This design was run with a modified .lib file in place of the original IHP SG13G2 PDK's. Gate delays, capacitances and power were changed (see the excerpt below), so these are not the results of the original IHP SG13G2. The PDK's .lef, .gds and wire RC files are unchanged.

==> config.mk <==
export PLATFORM = ihp-sg13g2
export DESIGN_NAME = envelope_unit
export DESIGN_NICKNAME = d
export VERILOG_FILES = /design/src/rtl/gb_sound_pkg.sv /design/src/rtl/envelope_unit_rise_detect.sv /design/src/rtl/envelope_unit.sv
export SDC_FILE = /design/constraint.sdc
export NUM_CORES = 1
export LEC_CHECK = 0
export BUFFER_PORTS_ARGS = -buffer_cell sg13g2_buf_4
export CAP_MARGIN = 20
export CORE_AREA = 25 25 88 91
export CTS_BUF_LIST = sg13g2_buf_2
export DETAILED_ROUTE_END_ITERATION = 8
export DIE_AREA = 0 0 113 116
export LIB_FILES = /design/modified/sg13g2_stdcell_typ_1p20V_25C.lib
export PLACE_DENSITY = 0.62
export SLEW_MARGIN = 5
export SYNTH_ARGS = -nofsm -noshare
export SYNTH_HDL_FRONTEND = slang
export SYNTH_SLANG_ARGS = --single-unit
==> constraint.sdc <==
create_clock -name clk -period 2 [get_ports clk]
set_input_delay 0.2 -clock clk [delete_from_list [all_inputs] [get_ports clk]]
set_output_delay 0.2 -clock clk [all_outputs]
set_load 0.1 [all_outputs]
==> src/rtl/gb_sound_pkg.sv <==
// Shared sound constants for the channel modules and the mixer.
package gb_sound_pkg;
  localparam int unsigned VOL_W    = 4;
  localparam int unsigned PERIOD_W = 3;
  localparam int unsigned LEN_W    = 6;
  localparam int unsigned VOL_MAX  = 15;
  localparam int unsigned VOL_MIN  = 0;
endpackage

==> src/rtl/envelope_unit_rise_detect.sv <==
// Rising-edge detector for signals already synchronous to clk.
module rise_detect (
  input  logic clk,
  input  logic rst_n,
  input  logic in,
  output logic rise
);
  logic in_q;

  always_ff @(posedge clk) begin
    if (!rst_n) in_q <= 1'b0;
    else        in_q <= in;
  end

  assign rise = in & ~in_q;
endmodule

==> src/rtl/envelope_unit.sv <==
// Volume envelope for one sound channel, stepped by the 64 Hz timer tick.
// Optional length counter enabled by defining ENV_LENGTH_EN.
module envelope_unit #(
  parameter int unsigned VOL_W    = gb_sound_pkg::VOL_W,
  parameter int unsigned PERIOD_W = gb_sound_pkg::PERIOD_W
) (
  input  logic                clk,
  input  logic                rst_n,
  input  logic                env_tick,
  input  logic                trigger,
  input  logic [VOL_W-1:0]    init_volume,
  input  logic                env_add,
  input  logic [PERIOD_W-1:0] env_period,
`ifdef ENV_LENGTH_EN
  input  logic                length_tick,
  input  logic [gb_sound_pkg::LEN_W-1:0] length_load,
  input  logic                length_en,
  output logic                channel_on,
`endif
  output logic [VOL_W-1:0]    volume,
  output logic                active
);
  import gb_sound_pkg::*;

  localparam logic [VOL_W-1:0]    LIM_HI  = VOL_W'(VOL_MAX);
  localparam logic [VOL_W-1:0]    LIM_LO  = VOL_W'(VOL_MIN);
  localparam logic [PERIOD_W-1:0] CNT_ONE = PERIOD_W'(1);

  logic                tick_rise;
  logic [VOL_W-1:0]    vol_q, vol_d;
  logic [PERIOD_W-1:0] period_q, period_d;
  logic [PERIOD_W-1:0] cnt_q, cnt_d;
  logic                add_q, add_d;
  logic                running_q, running_d;

  rise_detect u_env_rise (
    .clk   (clk),
    .rst_n (rst_n),
    .in    (env_tick),
    .rise  (tick_rise)
  );

  always_comb begin
    vol_d     = vol_q;
    period_d  = period_q;
    cnt_d     = cnt_q;
    add_d     = add_q;
    running_d = running_q;
    if (trigger) begin
      vol_d     = init_volume;
      period_d  = env_period;
      cnt_d     = env_period;
      add_d     = env_add;
      running_d = (env_period != '0);
    end else if (tick_rise && running_q) begin
      if (cnt_q > CNT_ONE) begin
        cnt_d = cnt_q - CNT_ONE;
      end else begin
        cnt_d = period_q;
        if (add_q && vol_q != LIM_HI)
          vol_d = vol_q + VOL_W'(1);
        else if (!add_q && vol_q != LIM_LO)
          vol_d = vol_q - VOL_W'(1);
        // Freeze as soon as the limit is reached, so cnt never counts past it
        if ((add_q && vol_d == LIM_HI) || (!add_q && vol_d == LIM_LO))
          running_d = 1'b0;
      end
    end
  end

  always_ff @(posedge clk) begin
    if (!rst_n) begin
      vol_q     <= '0;
      period_q  <= '0;
      cnt_q     <= '0;
      add_q     <= 1'b0;
      running_q <= 1'b0;
    end else begin
      vol_q     <= vol_d;
      period_q  <= period_d;
      cnt_q     <= cnt_d;
      add_q     <= add_d;
      running_q <= running_d;
    end
  end

  assign active = running_q;

`ifdef ENV_LENGTH_EN
  logic       len_rise;
  logic [6:0] len_q, len_d;
  logic       on_q, on_d;

  rise_detect u_len_rise (
    .clk   (clk),
    .rst_n (rst_n),
    .in    (length_tick),
    .rise  (len_rise)
  );

  always_comb begin
    len_d = len_q;
    on_d  = on_q;
    if (trigger) begin
      len_d = 7'd64 - {1'b0, length_load};
      on_d  = 1'b1;
    end else if (len_rise && length_en && len_q != '0) begin
      len_d = len_q - 7'd1;
      if (len_d == '0) on_d = 1'b0;
    end
  end

  always_ff @(posedge clk) begin
    if (!rst_n) begin
      len_q <= '0;
      on_q  <= 1'b0;
    end else begin
      len_q <= len_d;
      on_q  <= on_d;
    end
  end

  assign channel_on = on_q;
  assign volume     = on_q ? vol_q : '0;
`else
  assign volume = vol_q;
`endif
endmodule
==> ihp-sg13g2_excerpts/config.mk <==
# Some lines of ihp-sg13g2/config.mk
# The design's config.mk overrides what is set with ?=.
export DONT_USE_CELLS += \
sg13g2_lgcp_1 \
sg13g2_sighold \
sg13g2_slgcp_1 \
sg13g2_dfrbp_2
export IO_PLACER_V ?= Metal2
export IO_PLACER_H ?= Metal3
export CORE_MARGIN ?= 17.5
export PLACE_DENSITY ?= 0.65
export MIN_ROUTING_LAYER    ?= Metal2
export MAX_ROUTING_LAYER    ?= Metal5
==> ihp-sg13g2_excerpts/tech.lef <==
# Some lines of ihp-sg13g2/lef/sg13g2_tech.lef
LAYER Metal2
  TYPE ROUTING ;
  DIRECTION VERTICAL ;
  PITCH 0.48 ;
  WIDTH 0.20 ;
END Metal2
LAYER Metal3
  TYPE ROUTING ;
  DIRECTION HORIZONTAL ;
  PITCH 0.42 ;
  WIDTH 0.20 ;
END Metal3
LAYER Metal4
  TYPE ROUTING ;
  DIRECTION VERTICAL ;
  PITCH 0.48 ;
  WIDTH 0.20 ;
END Metal4
LAYER Metal5
  TYPE ROUTING ;
  DIRECTION HORIZONTAL ;
  PITCH 0.42 ;
  WIDTH 0.20 ;
END Metal5
# Some lines of ihp-sg13g2/lef/sg13g2_stdcell.lef
SITE CoreSite
  CLASS CORE ;
  SIZE 0.48 BY 3.78 ;
END CoreSite
==> ihp-sg13g2_excerpts/setRC.tcl <==
# Some lines of ihp-sg13g2/setRC.tcl
# kohm/um and pF/um, for estimates until the routed wires are extracted.
set_layer_rc -layer Metal2 -resistance 2.53519E-03 -capacitance 1.69121E-04
set_layer_rc -layer Metal3 -resistance 1.54329E-03 -capacitance 1.82832E-04
set_layer_rc -layer Metal4 -resistance 6.31424E-04 -capacitance 1.66454E-04
set_layer_rc -layer Metal5 -resistance 6.84051E-04 -capacitance 8.57431E-05
set_wire_rc -signal -resistance 2.07259E-03 -capacitance 1.73072E-04
set_wire_rc -clock -resistance 2.48603E-03 -capacitance 1.44812E-04
==> ihp-sg13g2_excerpts/modified/cells.lib <==
/* modified .lib: these are not the original PDK's values */
/* An excerpt, not the whole library; the values are the modified ones that the flow read. Cells:
   for some kinds of gate, the type with the most total area after synthesis (run 1). It also covers
   part of the worst setup path after synthesis (run 1). Some of that path's arcs have their delay
   table, with only the index points near the path's slews and loads. Further tables are examples,
   with their first few index points only. Everything else is left out. */
/* /design/modified/sg13g2_stdcell_typ_1p20V_25C.lib (modified) */
library (sg13g2_stdcell_typ_1p20V_25C) {
  delay_model : table_lookup;
  capacitive_load_unit (1,pf);
  leakage_power_unit : "1pW";
  time_unit : "1ns";
  voltage_unit : "1V";
  nom_voltage : 1.2;
  power_lut_template (POWER_7x7ds1) {
    variable_1 : input_transition_time;
    variable_2 : total_output_net_capacitance;
  }
  lu_table_template (TIMING_DELAY_7x7ds1) {
    variable_1 : input_net_transition;
    variable_2 : total_output_net_capacitance;
  }
  power_lut_template (passive_POWER_7x1ds1) {
    variable_1 : input_transition_time;
  }
  cell (sg13g2_a21oi_1) {
    area : 9.072;
    cell_leakage_power : 120.201;
    pin (Y) {
      direction : "output";
      function : "!((A1*A2)+B1)";
      max_capacitance : 0.3;
      timing () {
        related_pin : "A1";
        timing_sense : negative_unate;
        timing_type : combinational;
        cell_rise (TIMING_DELAY_7x7ds1) {
          index_1 ("0.0186, 0.0966, 0.174");
          index_2 ("0.001, 0.0234");
          values ( \
            "0.0605142, 0.230527", \
            "0.0937157, 0.272399", \
            "0.11189, 0.307603" \
          );
        }
      }
      internal_power () {
        related_pin : "B1";
        rise_power (POWER_7x7ds1) {
          index_1 ("0.0186, 0.0966");
          index_2 ("0.001, 0.0234");
          values ( \
            "0.00244731, 0.00293559", \
            "0.00238244, 0.00266401" \
          );
        }
      }
    }
    pin (A1) {
      direction : "input";
      capacitance : 0.00343587;
    }
    pin (A2) {
      direction : "input";
      capacitance : 0.00347642;
    }
    pin (B1) {
      direction : "input";
      capacitance : 0.00328125;
    }
  }
  cell (sg13g2_and2_1) {
    area : 9.072;
    cell_leakage_power : 92.1987;
    pin (X) {
      direction : "output";
      function : "(A*B)";
      max_capacitance : 0.3;
      timing () {
        related_pin : "A";
        timing_sense : positive_unate;
        timing_type : combinational;
        cell_rise (TIMING_DELAY_7x7ds1) {
          index_1 ("0.0186, 0.0966, 0.174");
          index_2 ("0.001, 0.0234, 0.039");
          values ( \
            "0.0729272, 0.14859, 0.196664", \
            "0.108336, 0.18507, 0.233059", \
            "0.131572, 0.209215, 0.257453" \
          );
        }
      }
    }
    pin (A) {
      direction : "input";
      capacitance : 0.00289852;
    }
    pin (B) {
      direction : "input";
      capacitance : 0.00289118;
    }
  }
  cell (sg13g2_buf_1) {
    area : 7.2576;
    cell_leakage_power : 83.8409;
    pin (X) {
      direction : "output";
      function : "A";
      max_capacitance : 0.3;
      timing () {
        related_pin : "A";
        timing_sense : positive_unate;
        timing_type : combinational;
        cell_rise (TIMING_DELAY_7x7ds1) {
          index_1 ("0.0186, 0.0966");
          index_2 ("0.001, 0.0234, 0.039");
          values ( \
            "0.0621261, 0.144144, 0.198614", \
            "0.103718, 0.186535, 0.241094" \
          );
        }
      }
    }
    pin (A) {
      direction : "input";
      capacitance : 0.00321401;
    }
  }
  cell (sg13g2_dfrbpq_1) {
    area : 48.9888;
    cell_leakage_power : 357.361;
    pin (Q) {
      direction : "output";
      function : "IQ";
      max_capacitance : 0.3;
      timing () {
        related_pin : "CLK";
        timing_sense : non_unate;
        timing_type : rising_edge;
        cell_rise (TIMING_DELAY_7x7ds1) {
          index_1 ("0.0186, 0.0966");
          index_2 ("0.108, 0.18");
          values ( \
            "0.469973, 0.675125", \
            "0.509095, 0.714378" \
          );
        }
      }
    }
    pin (CLK) {
      direction : "input";
      capacitance : 0.00274198;
      internal_power () {
        rise_power (passive_POWER_7x1ds1) {
          index_1 ("0.0186, 0.0966, 0.174");
          values ( \
            "0.0193319, 0.0186559, 0.0187021" \
          );
        }
      }
    }
    pin (D) {
      direction : "input";
      capacitance : 0.00140542;
    }
    pin (RESET_B) {
      direction : "input";
      capacitance : 0.00503579;
    }
    ff (IQ,IQN) {
      clear : "RESET_B'";
      clocked_on : "CLK";
      next_state : "D";
    }
  }
  cell (sg13g2_inv_1) {
    area : 5.4432;
    cell_leakage_power : 77.4939;
    pin (Y) {
      direction : "output";
      function : "!(A)";
      max_capacitance : 0.3;
      timing () {
        related_pin : "A";
        timing_sense : negative_unate;
        timing_type : combinational;
        cell_rise (TIMING_DELAY_7x7ds1) {
          index_1 ("0.0186, 0.0966, 0.174");
          index_2 ("0.001, 0.0234, 0.039");
          values ( \
            "0.0308471, 0.127345, 0.192206", \
            "0.0597501, 0.191068, 0.258513", \
            "0.074189, 0.241545, 0.316856" \
          );
        }
      }
    }
    pin (A) {
      direction : "input";
      capacitance : 0.00329757;
    }
  }
  cell (sg13g2_nand2_1) {
    area : 7.2576;
    cell_leakage_power : 56.0595;
    pin (Y) {
      direction : "output";
      function : "!(A*B)";
      max_capacitance : 0.3;
      timing () {
        related_pin : "A";
        timing_sense : negative_unate;
        timing_type : combinational;
        cell_rise (TIMING_DELAY_7x7ds1) {
          index_1 ("0.0186, 0.0966, 0.174");
          index_2 ("0.001, 0.0234, 0.039");
          values ( \
            "0.0224908, 0.0859917, 0.128795", \
            "0.0432685, 0.128218, 0.172548", \
            "0.0536375, 0.161675, 0.2113" \
          );
        }
      }
    }
    pin (A) {
      direction : "input";
      capacitance : 0.00415574;
    }
    pin (B) {
      direction : "input";
      capacitance : 0.00428849;
    }
  }
  cell (sg13g2_nor2_1) {
    area : 7.2576;
    pin (Y) {
      direction : "output";
      function : "!(A+B)";
      max_capacitance : 0.3;
      timing () {
        related_pin : "B";
        timing_sense : negative_unate;
        timing_type : combinational;
        cell_fall (TIMING_DELAY_7x7ds1) {
          index_1 ("0.0186, 0.0966, 0.174");
          index_2 ("0.001, 0.0234");
          values ( \
            "0.0212805, 0.0715284", \
            "0.0419006, 0.116188", \
            "0.0529073, 0.149532" \
          );
        }
      }
    }
    pin (A) {
      direction : "input";
      capacitance : 0.00334475;
    }
    pin (B) {
      direction : "input";
      capacitance : 0.00321097;
    }
  }
  cell (sg13g2_nor3_1) {
    area : 9.072;
    cell_leakage_power : 63.7063;
    pin (Y) {
      direction : "output";
      function : "!(A+B+C)";
      max_capacitance : 0.3;
    }
    pin (A) {
      direction : "input";
      capacitance : 0.00331208;
    }
    pin (B) {
      direction : "input";
      capacitance : 0.00332449;
    }
    pin (C) {
      direction : "input";
      capacitance : 0.00318864;
    }
  }
  cell (sg13g2_o21ai_1) {
    area : 9.072;
    cell_leakage_power : 186.161;
    pin (Y) {
      direction : "output";
      function : "!((A1+A2)*B1)";
      max_capacitance : 0.3;
      timing () {
        related_pin : "A1";
        timing_sense : negative_unate;
        timing_type : combinational;
        cell_rise (TIMING_DELAY_7x7ds1) {
          index_1 ("0.0186, 0.0966");
          index_2 ("0.001, 0.0234");
          values ( \
            "0.0969202, 0.324259", \
            "0.138255, 0.371246" \
          );
        }
      }
      internal_power () {
        related_pin : "B1";
        rise_power (POWER_7x7ds1) {
          index_1 ("0.0186, 0.0966, 0.174");
          index_2 ("0.001, 0.0234");
          values ( \
            "0.00291718, 0.00380181", \
            "0.002653, 0.00339524", \
            "0.00290841, 0.00314607" \
          );
        }
      }
    }
    pin (A1) {
      direction : "input";
      capacitance : 0.00428187;
    }
    pin (A2) {
      direction : "input";
      capacitance : 0.00424256;
    }
    pin (B1) {
      direction : "input";
      capacitance : 0.00407623;
    }
  }
  cell (sg13g2_or2_1) {
    area : 9.072;
    cell_leakage_power : 99.9586;
    pin (X) {
      direction : "output";
      function : "(A+B)";
      max_capacitance : 0.3;
      timing () {
        related_pin : "A";
        timing_sense : positive_unate;
        timing_type : combinational;
        cell_rise (TIMING_DELAY_7x7ds1) {
          index_1 ("0.3294, 0.6408");
          index_2 ("0.001, 0.0234");
          values ( \
            "0.240457, 0.349893", \
            "0.314004, 0.435483" \
          );
        }
      }
    }
    pin (A) {
      direction : "input";
      capacitance : 0.00261688;
    }
    pin (B) {
      direction : "input";
      capacitance : 0.00243495;
    }
  }
  cell (sg13g2_tiehi) {
    area : 7.2576;
    cell_leakage_power : 62.7114;
    pin (L_HI) {
      direction : "output";
      function : "1";
    }
  }
  cell (sg13g2_xor2_1) {
    area : 14.5152;
    cell_leakage_power : 136.765;
    pin (X) {
      direction : "output";
      function : "(A^B)";
      max_capacitance : 0.3;
      timing () {
        related_pin : "A";
        timing_sense : non_unate;
        timing_type : combinational;
        cell_rise (TIMING_DELAY_7x7ds1) {
          index_1 ("0.0186, 0.0966");
          index_2 ("0.001, 0.0234, 0.039");
          values ( \
            "0.0798676, 0.259307, 0.382205", \
            "0.118782, 0.304323, 0.427621" \
          );
        }
      }
    }
    pin (A) {
      direction : "input";
      capacitance : 0.00568782;
    }
    pin (B) {
      direction : "input";
      capacitance : 0.00508425;
    }
  }
}
(results with the modified .lib)
# The excerpt's cells in the synthesized netlist (run 1)
synth_cells_by_type:
  columns: ["cell_type", "n", "total_area_um2"]
  rows:
  - ["dfrbpq_1", 13, 636.9]
  - ["o21ai_1", 16, 145.2]
  - ["a21oi_1", 14, 127.0]
  - ["nand2_1", 11, 79.8]
  - ["nor3_1", 7, 63.5]
  - ["nor2_1", 6, 43.5]
  - ["buf_1", 3, 21.8]
  - ["and2_1", 2, 18.1]
  - ["or2_1", 2, 18.1]
  - ["inv_1", 3, 16.3]
  - ["xor2_1", 1, 14.5]
  - ["tiehi", 1, 7.3]
  - ["types not in the excerpt (10)", 20, 210.4]
  - ["all cells", 99, 1402.4]

# Cell delays on the worst setup path before layout (run 1)
# Ideal clock, no wire load.
synth_launch:
  path_type: "register to register"
  launch_clock_arrival_ns: 0.0000
synth_path_arcs:
  columns: ["cell_type", "arc", "edges", "input_slew_ns", "output_load_pF", "cell_delay_ns"]
  rows:
  - ["dfrbpq_1", "CLK to Q", "rise to rise", 0.0000, 0.1375, 0.5447]
  - ["or2_1", "A to X", "rise to rise", 0.5778, 0.0155, 0.3764]
  - ["nor2_1", "B to Y", "rise to fall", 0.1306, 0.0042, 0.0586]
  - ["o21ai_1", "A1 to Y", "fall to rise", 0.0562, 0.0042, 0.1496]
  - ["o21ai_1", "B1 to Y", "rise to fall", 0.1356, 0.0040, 0.1068]
  - ["o21ai_1", "A2 to Y", "fall to rise", 0.1575, 0.0014, 0.1555]
synth_path_end:
  arrival_time_ns: 1.3916
  required_ns: 1.8517
  setup_slack_ns: 0.4601

(results with the modified .lib)
==> flow_summary.yaml, run 1 <==
outcome:
  status: "completed"
layout:
  multi_input_area_sq_um: 720.3
  seqCellArea_sq_um: 636.9
  fin_util_pct: 44.48
  fin_area_sq_um: 1784
  nets: 148
  antennaDiodeCount: 0
  fin_cells: 135
  areaGrowthSynthToFinish_pct: 27.17
  drive_gt1_share_pct: 14.81
  nFillCells: 263
timing:
  setup_viol: 0
  worst_pin_slew_ps: 256.0
  skew_ps: 18.30
  rsz0062_at_grt: "no"
  timing.final.max_slew_violations: 0
  post-route-min-period_ps: 1413
  drv_fanout: 0
  relSlewSlack_pct: 89.79
  fmax_mhz: 707.7
  fin_crit_sh_pct: 70.65
  fin_setup_tns_ps: 0
  finalHoldViolCount: 0
cts:
  clk_latency_ps: 250
  hold_buffers: 0
  clockBufferDepth: 2
  clkTransAtPathRegs_ps: 110
  cts_root_buf: "buf_2"
  cts_buffers: 3
  post-cts-setup-buffers: 0
  clkSinkCount: 13
  htree_levels: 1
  cts_tree: "built"
  cts_resized: 0
logic_synthesis:
  yosysTopAreaCellShare_pct: 45.41
  synth.area.top_cells: "dfrbpq_1, o21ai_1, a21oi_1"
  ys_warn_count: 1
  ys.flop_type: "dfrbpq_1"
  ys_seq_area_share_pct: 45.41
  synth_seq_cells: 13
  post_synth.cell_area_avg_sq_um: 14.17
  ys_types: 22
  syn_inst: 99
  yosysTopAreaCell: "dfrbpq_1"
  syn_area_sq_um: 1403
die:
  die_height_um: 116
  initial_utilization_pct: 34.98
  tap_cells: 0
  die_w_um: 113
  dieArea_sq_um: 13110
  core_sq_um: 4010
  num_rows: 17
  io_pins: 17
grt:
  grt_usage_pct: 3.366
  grt_max_degree: 9
  grt-ovfl-total: 0
  grt_pass1_wl_um: 4867
  grt_antenna_before_repair: 0
  grt_pass1_vias: 790
flow_run:
  maxCapViolCount: 0
power:
  power_density_nw_per_um2: 495.1
  ir_drop_v: 0.003670
  power.leakage_uw: 0.1499
detailed_routing:
  post_drt_wl_per_cell_um: 21.87
  routed_via_density: 5.844
  ant_nets: 0
  drtIter0Drc: 69
  vias: 789
  dr.pass1.iters: 4
  drc_errors: 0
  finalWirelength_um: 2953
placed_design:
  dp.cells: 131
  dpl-instance-area_sq_um: 1751
  place_congestion: 0.4904
  place_hpwl_um: 2374
  io_buffers: 16
setup_path:
  worst-setup-path-type: "flop to flop"
  cp_max_fo: 8
  endpoint_kind: "flop"
  cp.required_ps: 2120
  start_kind: "flop"
  cp.arrival_ps: 1530
min_path:
  hold_path_class: "input pin to flop"
registers in the layout, indices dropped and copies added, names as in the netlist:
signal,count
active,1
add_q,1
cnt_q,3
period_q,3
u_env_rise.in_q,1
volume,4
per-layer routing:
| metal | share of wire (%) | global-route usage (%) | vias to the layer above | wire (um) |
|---|---|---|---|---|
| Metal1 | - | - | 417 | - |
| Metal2 | 53 | 8.685 | 349 | 1554 |
| Metal3 | 45 | 5.123 | 23 | 1329 |
| Metal4 | 2.3 | 0 | 0 | 68 |
| Metal5 | 0 | 0 | - | 0 |
synthesized netlist by cell type (all sizes together), types with 3 or more instances:
cell type,n
o21ai,16
buf,3
dfrbpq,13
inv,3
a22oi,3
nand2b,4
nor2,6
nand3,5
a21oi,14
nor3,7
nand2,11
metrics by stage:
step                setup WS (ps)  hold WS (ps)  power (uW)
floorplan                   460.1         293.0       741.9
global route                448.1         111.1       907.6
CTS                         598.8         131.8       885.3
finish                      586.9         137.7       883.0
detailed placement          636.7         338.7       789.4
global placement            664.7         345.6       787.9
where the power goes:
part | switching [uW] | internal [uW]
clock | 61.1 | 48.8
sequential | 10.9 | 635
combinational | 67.2 | 59.7
worst max-delay path, cell delays in order (launching register included):
cell,delay (ps)
dfrbpq_1,240
buf_1,250
or2_1,300
nand3_1,120
o21ai_1,100
a22oi_1,120
a21oi_1,140
cell families after synthesis:
group / synth area share, %
XOR/XNOR: 1.035
other: 0.5175
buffers and inverters: 2.717
flip-flops: 45.41
AND/OR/NAND/NOR: 27.69
AO/OA/AOI/OAI: 22.63
cells in the final DEF, fill, tap and decap left out, types with 4 or more instances in the layout:
cell type and instances:
nor2_1 6, buf_1 7, nor3_1 7, dfrbpq_1 13, nand2_1 11, buf_4 16
inv_1 4, nand3_1 5, tiehi 13, o21ai_1 16, a21oi_1 14
cell type report:
type | count | share of cell area, %
clock buffers | 3 | 1.526
multi-input cells | 79 | 40.39
flip-flops and latches | 13 | 35.71
repair buffers | 23 | 15.87
inverters | 3 | 0.9156
tie cells | 13 | 5.290
clock inverters | 1 | 0.3052
worst paths after layout:
| check | to | cells after the start | slack (ps) | start |
|---|---|---|---|---|
| setup / recovery | volume[1]$_SDFFE_PN0P_ | 6 | 590 | volume[1]$_SDFFE_PN0P_ |
| hold reg to reg | period_q[2]$_SDFFE_PN0P_ | 2 | 370 | period_q[2]$_SDFFE_PN0P_ |
| setup reg to reg | volume[1]$_SDFFE_PN0P_ | 6 | 590 | volume[1]$_SDFFE_PN0P_ |
| hold / removal | u_env_rise.in_q$_SDFF_PN0_ | 2 | 140 | env_tick |
Note: power is estimated with default switching activity, not from simulation.
==> run 2: changes to the inputs <==
Clock period 2 ns to 1.35 ns, I/O delays scaled along.
(results with the modified .lib)
==> flow_summary.yaml, run 2 (same netlist as run 1, synthesis figures left out) <==
timing:
  fin_setup_tns_ps: 0
  setup_viol: 0
  skew_ps: 10.71
  fmax_mhz: 848.2
  relSlewSlack_pct: 90.48
  finalHoldViolCount: 0
  drv_fanout: 0
  rsz0062_at_grt: "no"
  post-route-min-period_ps: 1179
  fin_crit_sh_pct: 87.33
  timing.final.max_slew_violations: 0
  worst_pin_slew_ps: 238.6
die:
  die_w_um: 113
  num_rows: 17
  tap_cells: 0
  dieArea_sq_um: 13110
  io_pins: 17
  initial_utilization_pct: 34.98
  core_sq_um: 4010
  die_height_um: 116
cts:
  clkTransAtPathRegs_ps: 110
  cts_buffers: 3
  post-cts-setup-buffers: 0
  clkSinkCount: 13
  clockBufferDepth: 2
  cts_root_buf: "buf_2"
  htree_levels: 1
  clk_latency_ps: 240
  cts_tree: "built"
placed_design:
  io_buffers: 16
  dp.cells: 132
  dpl-instance-area_sq_um: 1767
  place_congestion: 0.4896
grt:
  grt_usage_pct: 3.382
  grt_pass1_vias: 824
  grt_antenna_before_repair: 0
  grt-ovfl-total: 0
  grt_max_degree: 9
  grt_pass1_wl_um: 4867
layout:
  antennaDiodeCount: 0
  fin_area_sq_um: 1802
  final_cell_mix: "o21ai_1, buf_4, a21oi_1"
  fin_cells: 136
  nFillCells: 260
  areaGrowthSynthToFinish_pct: 28.46
  drive_gt1_share_pct: 19.12
  nets: 149
  largest_register_ffs: 4
setup_path:
  cp.arrival_ps: 1280
  path_buf_inv: 1
  start_kind: "flop"
  crit_chain: "buf_1 > nor3_1 > and2_1 > o21ai_1 > a21oi_1 > nor3_1"
  slowest_stage: "dfrbpq_2"
  cp_max_fo: 6
  cp_slowest_stage_delay_ps: 250
  path_delay_family: "simple AND/OR/NAND/NOR gates"
  endpoint_kind: "flop"
  crit_top_cell: "nor3_1"
  cp.required_ps: 1460
  worst-setup-path-type: "flop to flop"
power:
  power.leakage_uw: 0.1485
  ir_drop_v: 0.004546
  power_density_nw_per_um2: 727.7
detailed_routing:
  post_drt_wl_per_cell_um: 21.81
  drtIter0Drc: 52
  ant_nets: 0
  finalWirelength_um: 2966
  routed_via_density: 5.632
  drc_errors: 0
  dr.pass1.iters: 4
  vias: 766
flow_run:
  maxCapViolCount: 0
outcome:
  status: "completed"
min_path:
  hold_path_class: "input pin to flop"
==> run 2: where the power goes <==
group	switching, uW	total, uW	internal, uW
logic	96.5	186	89.1
clock network	86.4	159	72.1
registers	18.6	967	948
==> run 2: area by class of cell <==
cell class	count	area, sq um	share of cell area [%]
inverters	3	16.33	0.9063
flip-flops and latches	13	647.7	35.95
repair buffers	24	290.3	16.11
clock inverters	1	5.443	0.3021
clock buffers	3	27.22	1.511
tie cells	13	94.35	5.237
multi-input cells	79	720.3	39.98
==> run 2: worst register-to-register path: stages (launching register included) <==
cell	delay [ps]
dfrbpq_2	250
buf_1	210
nor3_1	100
and2_1	110
o21ai_1	140
a21oi_1	120
nor3_1	120
==> run 2: final timing paths <==
check | startpoint | to | depth (start not counted) | slack (ps)
worst max-delay path | volume[1]$_SDFFE_PN0P_ | active$_SDFFE_PN0P_ | 6 | 170
worst min-delay path | env_tick | u_env_rise.in_q$_SDFF_PN0_ | 2 | 60
worst max register to register | volume[1]$_SDFFE_PN0P_ | active$_SDFFE_PN0P_ | 6 | 170
worst min register to register | period_q[2]$_SDFFE_PN0P_ | period_q[2]$_SDFFE_PN0P_ | 2 | 370
==> run 2: what timing repair did <==
item                       4_1_cts  5_1_grt
setup endpoints to repair        0        1
hold buffers                     0        0
resized for setup                0        1
==> run 2: metrics by stage <==
stage          total power (uW)  util, %  hold slack, ps  worst slack [ps]
2_1_floorplan              1105        -           228.0             25.91
3_3_place_gp               1173    44.07           317.9             217.3
3_5_place_dp               1175    44.07           325.5             190.8
4_1_cts                    1317    44.89           53.18             142.7
5_1_grt                    1356    44.93           28.39             37.55
6_report                   1311    44.93           63.52             171.0
==> run 2: routing by layer <==
metal   vias up  part of all wire, %  GRT usage (%)  wire, um
Metal5        -                    0              0         0
Metal4        0                  1.8              0        52
Metal3        8                   44          5.179      1293
Metal2      337                   55          8.685      1619
Metal1      421                    -              -         -
==> run 3: changes to the inputs <==
Settings changed: ABC_AREA set to 1, GPL_TIMING_DRIVEN set to 0, PLACE_DENSITY 0.62 to 0.68.
(results with the modified .lib)
==> flow_summary.yaml, run 3 <==
cts:
  htree_levels: 1
  cts_buffers: 3
  cts_tree: "built"
  clkTransAtPathRegs_ps: 90
  clk_latency_ps: 230
  clkSinkCount: 13
  clockBufferDepth: 2
  cts_root_buf: "buf_2"
die:
  io_pins: 17
  dieArea_sq_um: 13110
  tap_cells: 0
  num_rows: 17
  die_height_um: 116
  core_sq_um: 4010
  die_w_um: 113
  initial_utilization_pct: 40.00
detailed_routing:
  vias: 829
  metal2Wirelength_um: 1808
  drc_errors: 0
  routed_via_density: 5.247
  drtIter0Drc: 57
  finalWirelength_um: 2950
  ant_nets: 0
  dr_wl_metal3_um: 1120
  wl_metal4_um: 21
  dr.pass1.iters: 4
  post_drt_wl_per_cell_um: 18.67
logic_synthesis:
  synth_common_cells: "nor2_1, nand2_1, dfrbpq_1"
  post_synth.cell_area_avg_sq_um: 13.48
  ys_types: 25
  ys.flop_type: "dfrbpq_1"
  ys_warn_count: 1
  ys_seq_area_share_pct: 39.71
  syn_area_sq_um: 1604
  syn_inst: 119
  yosysTopAreaCell: "dfrbpq_1"
  synth_most_common_cell: "nor2_1"
  synth_seq_cells: 13
  synth.area.top_cells: "dfrbpq_1, nor2_1, nand2_1"
  yosysTopAreaCellShare_pct: 39.71
timing:
  drv_fanout: 0
  fin_crit_sh_pct: 90.52
  post-route-min-period_ps: 1222
  rsz0062_at_grt: "no"
  relSlewSlack_pct: 90.38
  finalHoldViolCount: 0
  skew_ps: 4.650
  fin_setup_tns_ps: 0
  setup_viol: 0
  worst_pin_slew_ps: 241.3
  timing.final.max_slew_violations: 0
  fmax_mhz: 818.3
layout:
  nets: 171
  areaGrowthSynthToFinish_pct: 25.79
  antennaDiodeCount: 0
  largest_register_ffs: 4
  layout_commonest_cell: "nor2_1"
  drive_gt1_share_pct: 31.65
  final_cell_mix: "nor2_1, nand2_1, buf_4"
power:
  power_density_nw_per_um2: 675.2
  seqPwrFrac_pct: 71.1
  power.leakage_uw: 0.1344
  p_comb_share_pct: 17.8
  p_int_uw: 1146
  clockPowerShare_pct: 11.1
  power_uw: 1362
  netSwitchingPower_uw: 215.9
  p_sw_share_pct: 15.85
  ir_drop_v: 0.004449
grt:
  grt_antenna_before_repair: 0
  grt_pass1_vias: 867
  grt_max_degree: 9
  grt_pass1_wl_um: 4975
  grt_usage_pct: 3.389
  grt-ovfl-total: 0
setup_path:
  worst-setup-path-type: "flop to flop"
  slowest_stage: "dfrbpq_2"
  crit_chain: "nand2_2 > nor2b_2 > nand2_2 > a21oi_2 > nand2b_2 > nand2_1 > nand2_1 > nor2b_2 > nor3_2 > nor2b_2 > nor2b_2"
  path_delay_family: "simple AND/OR/NAND/NOR gates"
  cp_slowest_stage_delay_ps: 250
  cp_max_fo: 4
  cp.arrival_ps: 1350
  path_buf_inv: 0
  crit_top_cell: "nor2b_2"
  endpoint_kind: "flop"
  cp.required_ps: 1470
  start_kind: "flop"
outcome:
  status: "completed"
flow_run:
  maxCapViolCount: 0
placed_design:
  io_buffers: 16
  place_hpwl_um: 2451
  place_congestion: 0.4754
min_path:
  hold_path_class: "input pin to flop"
run 3: changes by cell type after synthesis, moves of 4 or more:
cell	change
nor2b_1	+6
inv_1	+4
nand2_2	+4
o21ai_1	-14
nor2b_2	+4
a21oi_1	-7
nand2_1	+7
inv_2	+5
nor2_1	+13
run 3: area by class of cell:
| type | instances | area (sq um) |
|---|---|---|
| buffer | 1 | 14.52 |
| tie | 13 | 94.35 |
| clock inverter | 1 | 5.443 |
| sequential | 13 | 647.7 |
| multi-input combinational | 90 | 849.1 |
| clock buffer | 3 | 27.22 |
| fill | 254 | 1992 |
| timing repair buffer | 23 | 283.0 |
| inverter | 14 | 96.16 |
run 3: logic make-up (layout without fill, tap and decap cells):
family / after synthesis / after routing / share of synthesized area [%]
compound gates: 17 / 17 / 11.65
buf+inv: 15 / 42 / 6.901
other cells: 1 / 13 / 0.4525
simple gates: 73 / 73 / 41.29
flops: 13 / 13 / 39.71
run 3: tightest hold or removal path, cell delays in order:
cell and delay, ps:
buf_4 70, nor2_1 60, nor3_1 30
run 3: metrics by stage:
step                      instance area (sq um)  hold WS (ps)  instances  util [%]  setup WS (ps)
after floorplan                            1700         232.9        131         -          62.33
after global placement                     1932         323.6        147     48.19          146.9
after detailed placement                   1947         328.2        149     48.55          132.2
after CTS                                  1980         79.36        153     49.37          117.0
after global routing                       2018         73.06        158     50.32          1.314
final                                      2018         88.68        158     50.32          128.0
run 3: final timing paths:
path,startpoint,to,slack (ps),cells after the start
worst max-delay path,volume[1]$_SDFFE_PN0P_,active$_SDFFE_PN0P_,130,11
worst min-delay path,env_add,add_q$_SDFFE_PN0P_,90,3
worst max register to register,volume[1]$_SDFFE_PN0P_,active$_SDFFE_PN0P_,130,11
worst min register to register,period_q[1]$_SDFFE_PN0P_,period_q[1]$_SDFFE_PN0P_,360,2
run 3: power by group through the flow:
stage / clock, uW / combinational (uW) / sequential [uW]
after global placement: 0 / 230 / 990
final: 151 / 243 / 968
after CTS: 158 / 236 / 967
after global routing: 173 / 262 / 967
after detailed placement: 0 / 236 / 991
after floorplan: 0 / 139 / 1020
run 3: layer usage:
metal	vias up	part of all wire [%]	track usage (%)
Metal5	-	0	0
Metal4	0	0.71	0
Metal3	8	38	4.619
Metal2	363	61	9.423
Metal1	458	-	-
run 3: what timing repair did:
action	CTS	global route
hold buffers	0	0
setup endpoints to repair	0	1
setup buffers	0	5
gates resized for setup	0	1
